==> config.mk <==
export PLATFORM = asap7
export DESIGN_NAME = axi_lite_final_regs
export DESIGN_NICKNAME = d
export VERILOG_FILES = /design/src/rtl/axi_lite_final_regs.sv
export SDC_FILE = /design/constraint.sdc
export NUM_CORES = 1
export LEC_CHECK = 0
export BUFFER_PORTS_ARGS = -buffer_cell BUFx2_ASAP7_75t_R
export CORE_MARGIN = 1.2
export CORE_UTILIZATION = 35
export CORNER = WC
export DETAILED_ROUTE_END_ITERATION = 8
export PLACE_DENSITY_LB_ADDON = 0.12
export SYNTH_ARGS = -nofsm -noshare
export SYNTH_HDL_FRONTEND = slang
export SYNTH_SLANG_ARGS = --single-unit
==> constraint.sdc <==
# times in ps, capacitances in fF
create_clock -name ACLK -period 429 [get_ports ACLK]
set_input_delay 21.45 -clock ACLK [delete_from_list [all_inputs] [get_ports ACLK]]
set_output_delay 21.45 -clock ACLK [all_outputs]
set_load 1 [all_outputs]
==> src/rtl/axi_lite_final_regs.sv <==
// ---------------------------------------------------------------------------
// axi_lite_final_regs
//
// AXI4-Lite slave register file. Decodes the byte window
// C_BASEADDR..C_HIGHADDR and holds C_NUM_REG 32-bit read/write registers.
// Single-beat writes with byte strobes and single-beat reads; at most one
// write and one read are outstanding at a time. The two channels run
// independently of each other.
//
// Optional feature (compile-time macro AXI_LITE_FINAL_PROT_EN):
//   defined   - accesses with PROT[0]=0 get SLVERR; the write is dropped
//               and a read returns 0.
//   undefined - AWPROT/ARPROT are ignored.
//
// Ports:
//   ACLK, ARESETN          clock (rising edge), async active-low reset
//   S_AXI_AW*              write address channel (ADDR, PROT, VALID, READY)
//   S_AXI_W*               write data channel (DATA, STRB, VALID, READY)
//   S_AXI_B*               write response channel (RESP, VALID, READY)
//   S_AXI_AR*              read address channel (ADDR, PROT, VALID, READY)
//   S_AXI_R*               read data channel (DATA, RESP, VALID, READY)
// ---------------------------------------------------------------------------
module axi_lite_final_regs #(
  parameter logic [31:0] C_BASEADDR         = 32'h8800_0000,
  parameter logic [31:0] C_HIGHADDR         = 32'h8800_01FF,
  parameter logic [31:0] C_S_AXI_MIN_SIZE   = 32'h0000_01FF,
  parameter int          C_S_AXI_ADDR_WIDTH = 32,
  parameter int          C_S_AXI_DATA_WIDTH = 32,
  parameter int          C_NUM_REG          = 4
) (
  input  logic                              ACLK,
  input  logic                              ARESETN,
  input  logic [C_S_AXI_ADDR_WIDTH-1:0]     S_AXI_AWADDR,
  input  logic [2:0]                        S_AXI_AWPROT,
  input  logic                              S_AXI_AWVALID,
  output logic                              S_AXI_AWREADY,
  input  logic [C_S_AXI_DATA_WIDTH-1:0]     S_AXI_WDATA,
  input  logic [C_S_AXI_DATA_WIDTH/8-1:0]   S_AXI_WSTRB,
  input  logic                              S_AXI_WVALID,
  output logic                              S_AXI_WREADY,
  output logic [1:0]                        S_AXI_BRESP,
  output logic                              S_AXI_BVALID,
  input  logic                              S_AXI_BREADY,
  input  logic [C_S_AXI_ADDR_WIDTH-1:0]     S_AXI_ARADDR,
  input  logic [2:0]                        S_AXI_ARPROT,
  input  logic                              S_AXI_ARVALID,
  output logic                              S_AXI_ARREADY,
  output logic [C_S_AXI_DATA_WIDTH-1:0]     S_AXI_RDATA,
  output logic [1:0]                        S_AXI_RRESP,
  output logic                              S_AXI_RVALID,
  input  logic                              S_AXI_RREADY
);

  localparam int ADDR_W   = C_S_AXI_ADDR_WIDTH;
  localparam int DATA_W   = C_S_AXI_DATA_WIDTH;
  localparam int STRB_W   = DATA_W / 8;
  localparam int LOG2_REG = $clog2(C_NUM_REG);
  // A single-register build still needs a one-bit index to keep slices legal.
  localparam int IDX_W    = (LOG2_REG > 0) ? LOG2_REG : 1;

  localparam logic [ADDR_W-1:0] BASE = ADDR_W'(C_BASEADDR);
  localparam logic [ADDR_W-1:0] HIGH = ADDR_W'(C_HIGHADDR);

  localparam logic [1:0] RESP_OKAY   = 2'b00;
  localparam logic [1:0] RESP_SLVERR = 2'b10;

`ifdef AXI_LITE_FINAL_PROT_EN
  localparam bit PROT_EN = 1'b1;
`else
  localparam bit PROT_EN = 1'b0;
`endif

  logic [DATA_W-1:0] regs [C_NUM_REG];

  logic              aw_ready, w_ready, b_valid;
  logic [1:0]        b_resp;
  logic              ar_ready, r_valid;
  logic [1:0]        r_resp;
  logic [DATA_W-1:0] r_data;

  logic [ADDR_W-1:0] wr_offset, rd_offset;
  logic              wr_in_win, rd_in_win, wr_mapped, rd_mapped;
  logic              wr_prot_ok, rd_prot_ok, wr_en, wr_fire, rd_fire;
  logic [IDX_W-1:0]  wr_idx, rd_idx;
  logic [1:0]        wr_resp, rd_resp;
  logic [DATA_W-1:0] rd_value;
  logic              unused_bits;

  // Address decode for both channels. In-window addresses beyond the last
  // register are still OKAY but read as zero and ignore writes; only
  // out-of-window (or, with the protection check, unprivileged) accesses
  // produce SLVERR.
  always_comb begin
    wr_in_win  = (S_AXI_AWADDR >= BASE) && (S_AXI_AWADDR <= HIGH);
    wr_offset  = S_AXI_AWADDR - BASE;
    wr_mapped  = (wr_offset[ADDR_W-1:2] >> LOG2_REG) == '0;
    wr_idx     = wr_offset[IDX_W+1:2];
    wr_prot_ok = !PROT_EN || S_AXI_AWPROT[0];
    wr_resp    = (wr_in_win && wr_prot_ok) ? RESP_OKAY : RESP_SLVERR;
    wr_en      = wr_in_win && wr_prot_ok && wr_mapped;

    rd_in_win  = (S_AXI_ARADDR >= BASE) && (S_AXI_ARADDR <= HIGH);
    rd_offset  = S_AXI_ARADDR - BASE;
    rd_mapped  = (rd_offset[ADDR_W-1:2] >> LOG2_REG) == '0;
    rd_idx     = rd_offset[IDX_W+1:2];
    rd_prot_ok = !PROT_EN || S_AXI_ARPROT[0];
    rd_resp    = (rd_in_win && rd_prot_ok) ? RESP_OKAY : RESP_SLVERR;
    rd_value   = (rd_in_win && rd_prot_ok && rd_mapped) ? regs[rd_idx] : '0;
  end

  // Byte offsets within a word and PROT bits are deliberately not decoded.
  assign unused_bits = ^{wr_offset[1:0], rd_offset[1:0], S_AXI_AWPROT, S_AXI_ARPROT};

  // A handshake cycle is one where our registered ready pulse meets the
  // master's still-asserted valids.
  assign wr_fire = aw_ready && S_AXI_AWVALID && S_AXI_WVALID;
  assign rd_fire = ar_ready && S_AXI_ARVALID;

  // Write address/data/response. AW and W are accepted together only, and
  // never while a response is still waiting, so BRESP cannot change under
  // a pending BVALID.
  always_ff @(posedge ACLK or negedge ARESETN) begin
    if (!ARESETN) begin
      aw_ready <= 1'b0;
      w_ready  <= 1'b0;
      b_valid  <= 1'b0;
      b_resp   <= RESP_OKAY;
    end else begin
      aw_ready <= S_AXI_AWVALID && S_AXI_WVALID && !aw_ready && !b_valid;
      w_ready  <= S_AXI_AWVALID && S_AXI_WVALID && !aw_ready && !b_valid;
      if (wr_fire) begin
        b_valid <= 1'b1;
        b_resp  <= wr_resp;
      end else if (b_valid && S_AXI_BREADY) begin
        b_valid <= 1'b0;
      end
    end
  end

  // Register storage with per-byte write enables.
  always_ff @(posedge ACLK or negedge ARESETN) begin
    if (!ARESETN) begin
      for (int i = 0; i < C_NUM_REG; i++) begin
        regs[i] <= '0;
      end
    end else if (wr_fire && wr_en) begin
      for (int k = 0; k < STRB_W; k++) begin
        if (S_AXI_WSTRB[k]) begin
          regs[wr_idx][8*k +: 8] <= S_AXI_WDATA[8*k +: 8];
        end
      end
    end
  end

  // Read address/data. Data is sampled from the register array on the
  // handshake edge, so a same-edge write to the same register is not seen.
  always_ff @(posedge ACLK or negedge ARESETN) begin
    if (!ARESETN) begin
      ar_ready <= 1'b0;
      r_valid  <= 1'b0;
      r_resp   <= RESP_OKAY;
      r_data   <= '0;
    end else begin
      ar_ready <= S_AXI_ARVALID && !ar_ready && !r_valid;
      if (rd_fire) begin
        r_valid <= 1'b1;
        r_resp  <= rd_resp;
        r_data  <= rd_value;
      end else if (r_valid && S_AXI_RREADY) begin
        r_valid <= 1'b0;
      end
    end
  end

  assign S_AXI_AWREADY = aw_ready;
  assign S_AXI_WREADY  = w_ready;
  assign S_AXI_BVALID  = b_valid;
  assign S_AXI_BRESP   = b_resp;
  assign S_AXI_ARREADY = ar_ready;
  assign S_AXI_RVALID  = r_valid;
  assign S_AXI_RRESP   = r_resp;
  assign S_AXI_RDATA   = r_data;

endmodule

# Word-level counts from Yosys, hierarchy flattened
# Index checks and enable logic that the tools add are counted.
# totals
reg_bits	168
latch_bits	0
ram_bits	0
romBits	0
input_bits	113
output_inout_bits	41
memories	0
# classes
add_sub_neg	2
multipliers	0
div	0
magnitude_cmp	7
eq_ne	0
n_shift	0
muxes	29
n_bitwise	2
reduce_logical	24
# ops
cell	count
$mux 128	7
$bwmux 128	4
$demux 32 s2	4
$mux 32	4
$bmux 32 s2	1
$ge 32x32->1 const B	2
$le 32x32->1 const B	2
$sub 32x32->32 const B	2
$logic_not 30->1	2
$mux 24	1
$logic_and 1x1->1	16
$mux 16	1
$mux 8	1
$ge 3x3->1 const B	2
$not 2->3	2
$logic_not 1->1	4
$mux 1	4
$mux 2	2
$reduce_bool 2->1	2
$lt 3x1->1 const B	1

# Depth between registers and ports, before layout
# Gate-level depths: netlist (run 1).
# logic_depth
ltp_word	17
mapped_depth	7

# Least setup slack after synthesis (run 1)
# OpenSTA, ideal clock, no wires.
# synth_timing
path_type	reg2reg
startpoint	reg, netlist name S_AXI_WREADY
endpoint	reg regs[10] in the netlist's numbering
setup_ps	12.2
arrival_time_ps	406.2
path_slack_ps	10.5
path_stages_with_launch	7
synth_period_minus_slack_ps	418.5
path_cell_list	DFFASRHQNx1 > INVx1 > NAND3x1 > OR3x1 > BUFx2 > OR4x1 > AO21x1
# synth_rtl
item	line_no	source
end signal, assigned by index	149	regs[wr_idx][8*k +: 8] <= S_AXI_WDATA[8*k +: 8];
end, declared	73	logic [DATA_W-1:0] regs [C_NUM_REG];

==> results of run 1 <==
-- final timing paths --
kind,from,endpoint,slack (ps),cells past startpoint
max reg2reg,S_AXI_WREADY,regs[38],13,6
min reg2reg,S_AXI_RDATA[4],S_AXI_RDATA[4],82,1
max in group asynchronous,ARESETN,regs[68],316,6
min in group asynchronous,ARESETN,regs[92],6,5
min,S_AXI_WVALID,S_AXI_BVALID,6,5
max,S_AXI_WREADY,regs[38],13,6
-- cell usage in the layout (no fill, tap or decap) --
master,n
TIELOx1,2
BUFx4,1
INVx2,1
BUFx6f,29
BUFx4f,1
OAI22x1,32
BUFx5,3
OAI21x1,1
NOR3x1,2
NAND3x1,1
OR4x1,22
OR3x2,1
INVx1,178
AND4x1,1
OA21x2,2
AND5x1,128
AO21x1,129
AND2x2,4
OR2x2,1
TIEHIx1,166
OR4x2,4
INVx5,2
BUFx8,2
INVx4,2
BUFx12f,1
INVx3,6
BUFx10,21
BUFx3,9
NAND2x1,67
AND3x1,1
BUFx2,255
OR3x1,4
OA211x2,63
NOR2x1,33
AOI21x1,2
OR5x1,5
DFFASRHQNx1,166
-- metrics by stage --
stage	area (um2)	cells	setup TNS (ps)
after detailed placement	151.6	1354	-2732
after CTS	164.0	1486	0
after global routing	164.5	1488	0
final	164.5	1488	0
after global placement	151.6	1354	-2062
after floorplan	136.8	1103	0
-- worst max-delay path, cell delays in order (launching register included) --
cell and delay [ps]:
DFFASRHQNx1 100, INVx2 26, NAND3x1 33, OR3x1 55, BUFx6f 36, OR4x1 98
AO21x1 47
-- per-layer routing --
layer	up-vias	track usage
M4	78	0.02364
M3	621	0.1797
M7	-	0
M6	0	0
M2	6013	0.2149
M1	3969	-
M5	0	0.01936
-- timing repair --
item	4_1_cts	5_1_grt
hold endpoints to repair	289	1
endpoints found under the setup margin	0	120
hold buffers	101	1
setup buffers	0	1
-- where the power goes --
group / total, mW / switching [mW] / leakage, nW / internal, mW
Sequential: 0.198 / 0.000711 / 302 / 0.197
Combinational: 0.0918 / 0.0552 / 1360 / 0.0352
Clock: 0.307 / 0.139 / 99.2 / 0.168
-- layout make-up --
| cell class | instances | area (um2) | share of cell area |
|---|---|---|---|
| clock buffers | 21 | 4.184 | 0.02544 |
| clock inverters | 10 | 0.8165 | 0.004964 |
| inverters | 179 | 7.844 | 0.04769 |
| flip-flops and latches | 166 | 62.93 | 0.3826 |
| repair buffers | 301 | 24.89 | 0.1513 |
| well taps | 140 | 4.082 | 0.02482 |
| multi-input cells | 503 | 52.39 | 0.3185 |
| tie cells | 168 | 7.348 | 0.04468 |
-- kinds of logic after synthesis --
family	after synthesis	share of synthesized area
flops	166	0.4856
buf+inv	266	0.1099
other cells	2	0.0006751
simple gates	274	0.2197
compound gates	229	0.1841
-- flip-flops by register name, summed over array words and instances (netlist names) --
name           count
S_AXI_BVALID       1
S_AXI_RVALID       1
regs             128
S_AXI_RDATA       32
S_AXI_WREADY       1
S_AXI_BRESP        1
S_AXI_RRESP        1
S_AXI_ARREADY      1
-- Yosys cell counts --
cell type / n / share of area
AND3x1: 1 / 0.00068
OAI21x1: 1 / 0.00090
NAND2x1: 67 / 0.045
AO21x1: 129 / 0.087
BUFx6f: 1 / 0.0011
NAND3x1: 1 / 0.0012
AND5x1: 128 / 0.12
OR5x1: 5 / 0.0045
NOR3x1: 2 / 0.0025
AND4x1: 1 / 0.00079
TIEHIx1: 1 / 0.00034
OR3x2: 1 / 0.00079
BUFx2: 86 / 0.048
INVx1: 179 / 0.060
TIELOx1: 1 / 0.00034
AND2x2: 4 / 0.0027
AOI21x1: 2 / 0.0018
OA21x2: 2 / 0.0016
OA211x2: 63 / 0.057
NOR2x1: 33 / 0.022
OR4x1: 26 / 0.020
OR3x1: 4 / 0.0027
OAI22x1: 32 / 0.036
DFFASRHQNx1: 166 / 0.49
OR2x2: 1 / 0.00068
==> results_dict.tcl, run 1 <==
set metrics [dict create \
    startpoint_type "flip-flop" \
    cap_violations 0 \
    clkTransAtPathRegs_ps 25 \
    grt_pass1_vias 9653 \
    coreArea_um2 362.3 \
    track_usage 0.08963 \
    period_minus_slack_ps 416.3 \
    grt_pass1_wl_mm 5.272 \
    hold_ws_ps 5.600 \
    leakagePower_nw 1764 \
    fill_cells 2010 \
    required_ps 546 \
    status "finished clean" \
    drive_gt1_frac 0.3027 \
    detail-route-antenna-nets 0 \
    min_period_over_period 0.9704 \
    crit_fanout 16 \
    synthCells 937 \
    drt-initial-drc-count 285 \
    insertion_delay_ps 129 \
    setup_viol 0 \
    numCtsBuffers 17 \
    final-hold-violation-count 0 \
    routed.top_layer "M5" \
    htreeDepth 4 \
    initial_core_util 0.3577 \
    clock-sinks 166 \
    syn_to_final_growth_pct 26.92 \
    ys.warnings.count 1 \
    worst_pin_slew_ps 196.6 \
    fp.dieW_um 21.64 \
    portBuffers 141 \
    dieArea_um2 468.3 \
    drc 0 \
    grt_max_degree 56 \
    synth_seq_cells 166 \
    ios 154 \
    vias 10680 \
    clock_skew_ps 8.134 \
    ir_worst_vdd_mv 2.128 \
    grt_overflow 0 \
    rows 70 \
    cts_tree "built" \
    wl_m3_mm 1.685 \
    ys_seq_area_frac 0.4856 \
    ys_types 25 \
    fmax_mhz 2402 \
    cts-root-buf "BUFx4" \
    n_antenna_cell 0 \
    maxSlewViolCount 0 \
    place_hpwl_mm 2.314 \
    wl_m4_um 299 \
    total_power_mw 0.5974 \
    die_h_um 21.64 \
    synthesis.area_um2 129.6 \
    rsz0062_at_grt "no" \
    hold_class "input pin to flip-flop" \
    final_util 0.4540 \
    drt-vias-per-instance 7.178 \
    setup_ws_ps 12.68 \
    critical_path_class "flip-flop to flip-flop" \
    syn_avg_cell_area_um2 0.1383 \
    nNetsFinal 1449 \
    cp-end-kind "flip-flop" \
    wl_m2_mm 1.422 \
    cp.arrival_ps 533 \
    place_ws_ps -29.80 \
    slew_headroom 0.3858 \
    drt-pass1-iter-count 4 \
    wire_per_inst_um 2.341 \
    power.density_mw_per_mm2 3632 \
    place.gp.congestion 0.5432 \
    wl_mm 3.484 \
    clk_path_buf_depth 2 \
]
No activity file was read; power rests on OpenSTA's default activity.
==> run 2, diff against run 1 <==
Settings changed: CORE_UTILIZATION 35 to 58.
==> run 2 against run 1 <==
Clock-buffer cell count increased by 3; sequential share of layout area grew 0.86 points; critical path depth rose by 2; hold slack got worse by 4.0 ps; combinational power shrank 2.6%; flip-flop and latch count unchanged.
==> results_dict.tcl, run 2 (synthesized netlist as in run 1, its figures left out) <==
set metrics [dict create \
    cts_setup_buffers 0 \
    largest_reg_flops 128 \
    cts-root-buf "BUFx4" \
    n_antenna_cell 0 \
    grt_max_degree 92 \
    drc 0 \
    grt_pass1_wl_mm 4.639 \
    maxSlewViolCount 0 \
    rows 54 \
    detail-route-antenna-nets 0 \
    power.density_mw_per_mm2 3750 \
    ir_worst_vdd_mv 1.902 \
    regMostFlops "regs" \
    leakagePower_nw 1661 \
    rsz0062_at_grt "no" \
    layout_commonest_cell "BUFx2" \
    portBuffers 141 \
    vias 10480 \
    final-hold-violation-count 0 \
    rr_startpoint "S_AXI_WREADY" \
    grt_overflow 0 \
    period_minus_slack_ps 419.1 \
    grt_pass1_vias 9372 \
    cp.arrival_ps 511 \
    place_ws_ps -21.21 \
    initial_core_util 0.5964 \
    clk_path_buf_depth 2 \
    drive_gt1_frac 0.2865 \
    min_period_over_period 0.9769 \
    place_hpwl_mm 1.886 \
    cap_violations 0 \
    fin_setup_tns_ps 0 \
    syn_to_final_growth_pct 24.15 \
    setup_viol 0 \
    critical_path_class "flip-flop to flip-flop" \
    clock_skew_ps 9.199 \
    cp-end-kind "flip-flop" \
    wire_per_inst_um 2.041 \
    coreArea_um2 217.3 \
    path_cells "INVx2, NAND3x1, NOR3x1, BUFx6f, BUFx6f, AND5x1, BUFx2, AO21x1" \
    worst_pin_slew_ps 203.5 \
    place.gp.congestion 0.5501 \
    clock-sinks 166 \
    htreeDepth 4 \
    hold_ws_ps 1.556 \
    numCtsBuffers 17 \
    drt-initial-drc-count 301 \
    nNetsFinal 1423 \
    slew_headroom 0.3642 \
    critical_path.most_common_cell "BUFx6f" \
    cts_tree "built" \
    ios 154 \
    fp.dieW_um 17.35 \
    cp-startpoint "S_AXI_WREADY" \
    drt-vias-per-instance 7.326 \
    fmax_mhz 2386 \
    required_ps 521 \
    hold_class "input pin to async pin" \
    wl_mm 2.920 \
    crit_family "buffers and inverters" \
    track_usage 0.1176 \
    slowest_delay_ps 105 \
    clkTransAtPathRegs_ps 25 \
    status "finished clean" \
    fin_cells 1431 \
    crit_fanout 18 \
    drt-pass1-iter-count 4 \
    dieArea_um2 300.9 \
    final_cell_mix "BUFx2 (247), INVx1 (178), DFFASRHQNx1 (166), TIEHIx1 (166), AO21x1 (129)" \
    insertion_delay_ps 127 \
    startpoint_type "flip-flop" \
    crit_slowest_cell "DFFASRHQNx1" \
    dp_cells 1301 \
    crit_buf_inv 4 \
    setup_ws_ps 9.916 \
    die_h_um 17.35 \
]
-- run 2: layer usage --
layer  GRT usage  part of all wire  vias to the layer above  routed length (um)
M1             -                 -                     3918                   -
M2        0.2715              0.32                     5563                 930
M3        0.2365              0.49                      874                1440
M4       0.03362              0.14                      128                 420
M5       0.03683             0.044                        0                 128
M6             0                 0                        0                   0
M7             0                 0                        -                   0
-- run 2: cell type report --
type / instances / area, um2
repair buffers: 275 / 21.78
well taps: 108 / 3.149
clock buffers: 24 / 4.578
fillers: 1155 / 56.42
clock inverters: 8 / 0.9185
inverters: 179 / 7.844
multi-input cells: 503 / 52.33
flip-flops and latches: 166 / 62.93
tie cells: 168 / 7.348
-- run 2: repair_timing --
item,CTS,global route
endpoints found under the setup margin,0,15
hold endpoints to repair,247,0
hold buffers,98,0
-- run 2: metrics by stage --
stage	util	power [mW]	cell area [um2]
final	0.7403	0.6033	160.9
after global routing	0.7403	0.6200	160.9
after CTS	0.7403	0.6025	160.9
after detailed placement	0.6816	0.2800	148.1
after global placement	0.6816	0.2794	148.1
after floorplan	-	0.2506	136.8
-- run 2: worst min-delay path: stages --
cell,delay [ps]
BUFx2,19
BUFx2,23
BUFx2,23
BUFx8,34
BUFx6f,45
-- run 2: worst paths after layout --
path	end	cells past startpoint	slack [ps]
setup / recovery	regs[17]	8	10
hold / removal	regs[108]	5	2
setup reg to reg	regs[17]	8	10
hold reg to reg	S_AXI_RDATA[14]	1	82
max in group asynchronous	S_AXI_RDATA[21]	5	327
min in group ACLK	regs[84]	5	5
-- run 2: report_power, final --
group | leakage (nW) | internal (mW) | switching [mW] | total, mW
logic | 1250 | 0.0348 | 0.0534 | 0.0894
registers | 302 | 0.197 | 0.000831 | 0.199
clock network | 105 | 0.179 | 0.136 | 0.315
==> run 3, diff against run 2 <==
Settings changed: CORE_UTILIZATION 58 to 59, CTS_BUF_LIST set to BUFx4_ASAP7_75t_R.
==> run 3 against run 2 <==
Sequential share of layout area grew 0.70 points; clock-buffer cell count down 6; routed wire length rose by 1.1%; critical endpoint is now regs[46]; cell count is 0.21% lower; first-iteration DRC count down 4.0%; sequential power barely moved; global-route usage rose by 0.34 points; flip-flop and latch count did not move.
==> results_dict.tcl, run 3 (synthesized netlist as in run 1, its figures left out) <==
set metrics [dict create \
    final-hold-violation-count 0 \
    largest_reg_flops 128 \
    rsz0062_at_grt "no" \
    clkTransAtPathRegs_ps 39 \
    drive_gt1_frac 0.2841 \
    slowest_delay_ps 103 \
    place_hpwl_mm 1.900 \
    coreArea_um2 214.9 \
    n_antenna_cell 0 \
    power.density_mw_per_mm2 3053 \
    grt_overflow 0 \
    drc 0 \
    worst_pin_slew_ps 194.5 \
    regMostFlops "regs" \
    ir_worst_vdd_mv 1.428 \
    drt-pass1-iter-count 4 \
    period_minus_slack_ps 424.0 \
    status "finished clean" \
    rows 54 \
    grt_pass1_vias 9581 \
    slew_headroom 0.3923 \
    min_period_over_period 0.9884 \
    wire_per_inst_um 2.068 \
    clock-sinks 166 \
    crit_slowest_cell "DFFASRHQNx1" \
    detail-route-antenna-nets 0 \
    dieArea_um2 296.5 \
    setup_viol 0 \
    fin_cells 1428 \
    drt-initial-drc-count 289 \
    insertion_delay_ps 111 \
    htreeDepth 4 \
    fill_cells 1181 \
    cts_tree "built" \
    cp.arrival_ps 507 \
    cap_violations 0 \
    grt_pass1_wl_mm 4.708 \
    crit_fanout 56 \
    path_cells "INVx1, NAND3x1, NOR3x1, BUFx10, AND5x1, AO21x1" \
    numCtsBuffers 17 \
    ios 154 \
    dp_cells 1304 \
    required_ps 512 \
    cts_setup_buffers 0 \
    wl_mm 2.953 \
    maxSlewViolCount 0 \
    place.gp.congestion 0.5499 \
    startpoint_type "flip-flop" \
    initial_core_util 0.6029 \
    drt-vias-per-instance 7.374 \
    portBuffers 141 \
    final_cell_mix "BUFx2 (242), INVx1 (179), DFFASRHQNx1 (166), TIEHIx1 (166), AO21x1 (129)" \
    track_usage 0.1210 \
    cp-end-kind "flip-flop" \
    die_h_um 17.22 \
    syn_to_final_growth_pct 21.97 \
    place_area_um2 148.2 \
    vias 10530 \
    layout_commonest_cell "BUFx2" \
    fp.dieW_um 17.22 \
    clk_path_buf_depth 2 \
    total_power_mw 0.4826 \
    grt_max_degree 71 \
    nNetsFinal 1420 \
    leakagePower_nw 1606 \
    cts-root-buf "BUFx4" \
    hold_class "input pin to flip-flop" \
    critical_path_class "flip-flop to flip-flop" \
    fin_area_um2 158.1 \
    fmax_mhz 2358 \
    clock_skew_ps 7.444 \
]
==> run 3: cell types whose count changed in the layout (fill, tap and decap cells not counted), sizes merged <==
cell / previous run / this run
BUF: 299 / 290
INV: 186 / 193
CKINVDC: 1 / 0
==> run 3: stage by stage <==
step	TNS [ps]	hold slack, ps	utilization	setup WS (ps)
3_3_place_gp	-1839	37.57	0.6895	-18.73
6_report	0	8.440	0.7354	4.981
5_1_grt	0	0.7330	0.7354	0.1144
4_1_cts	0	0.6197	0.7338	7.459
2_1_floorplan	0	-6.798	-	10.51
3_5_place_dp	-2142	37.94	0.6895	-20.50
==> run 3: layer usage <==
metal / vias to the layer above / global-route usage / wire length (um)
M1: 3912 / - / -
M2: 5575 / 0.2810 / 955
M3: 919 / 0.2476 / 1477
M4: 117 / 0.02736 / 403
M5: 5 / 0.03712 / 116
M6: 2 / 0 / 1
M7: - / 0 / 0
==> run 3: worst paths after layout <==
check / from / end / slack, ps / depth (start not counted)
max in group asynchronous: ARESETN / S_AXI_RDATA[23] / 333 / 5
setup reg to reg: S_AXI_WREADY / regs[46] / 5 / 6
setup / recovery: S_AXI_WREADY / regs[46] / 5 / 6
min in group asynchronous: ARESETN / S_AXI_RDATA[3] / 17 / 5
hold / removal: S_AXI_WSTRB[2] / regs[54] / 8 / 3
hold reg to reg: S_AXI_RDATA[12] / S_AXI_RDATA[12] / 82 / 1
==> run 3: what timing repair did <==
| action | in CTS | in global routing |
|---|---|---|
| hold buffers | 89 | 3 |
| setup endpoints to repair | 0 | 25 |
| hold endpoints to repair | 231 | 1 |
==> run 3: worst max-delay path: cells and delay by family (launching register included) <==
family                 cells  cell delay [ps]
AOI/OAI and AO/OA          1               27
buffers and inverters      2               91
DFF                        1              103
and+or+nand+nor            3              145
==> run 3: power by group <==
part / switching [mW] / internal, mW
sequential: 0.000729 / 0.196
clock: 0.127 / 0.0699
combinational: 0.0534 / 0.0338
total: 0.181 / 0.299
==> run 3: final cells by class <==
cell class	instances	area (um2)	share of cell area
multi-input combinational	503	52.33	0.3311
clock inverter	14	1.094	0.006918
tie	168	7.348	0.04649
tap	108	3.149	0.01992
inverter	179	7.829	0.04953
clock buffer	18	1.837	0.01162
timing repair buffer	272	21.55	0.1363
sequential	166	62.93	0.3981
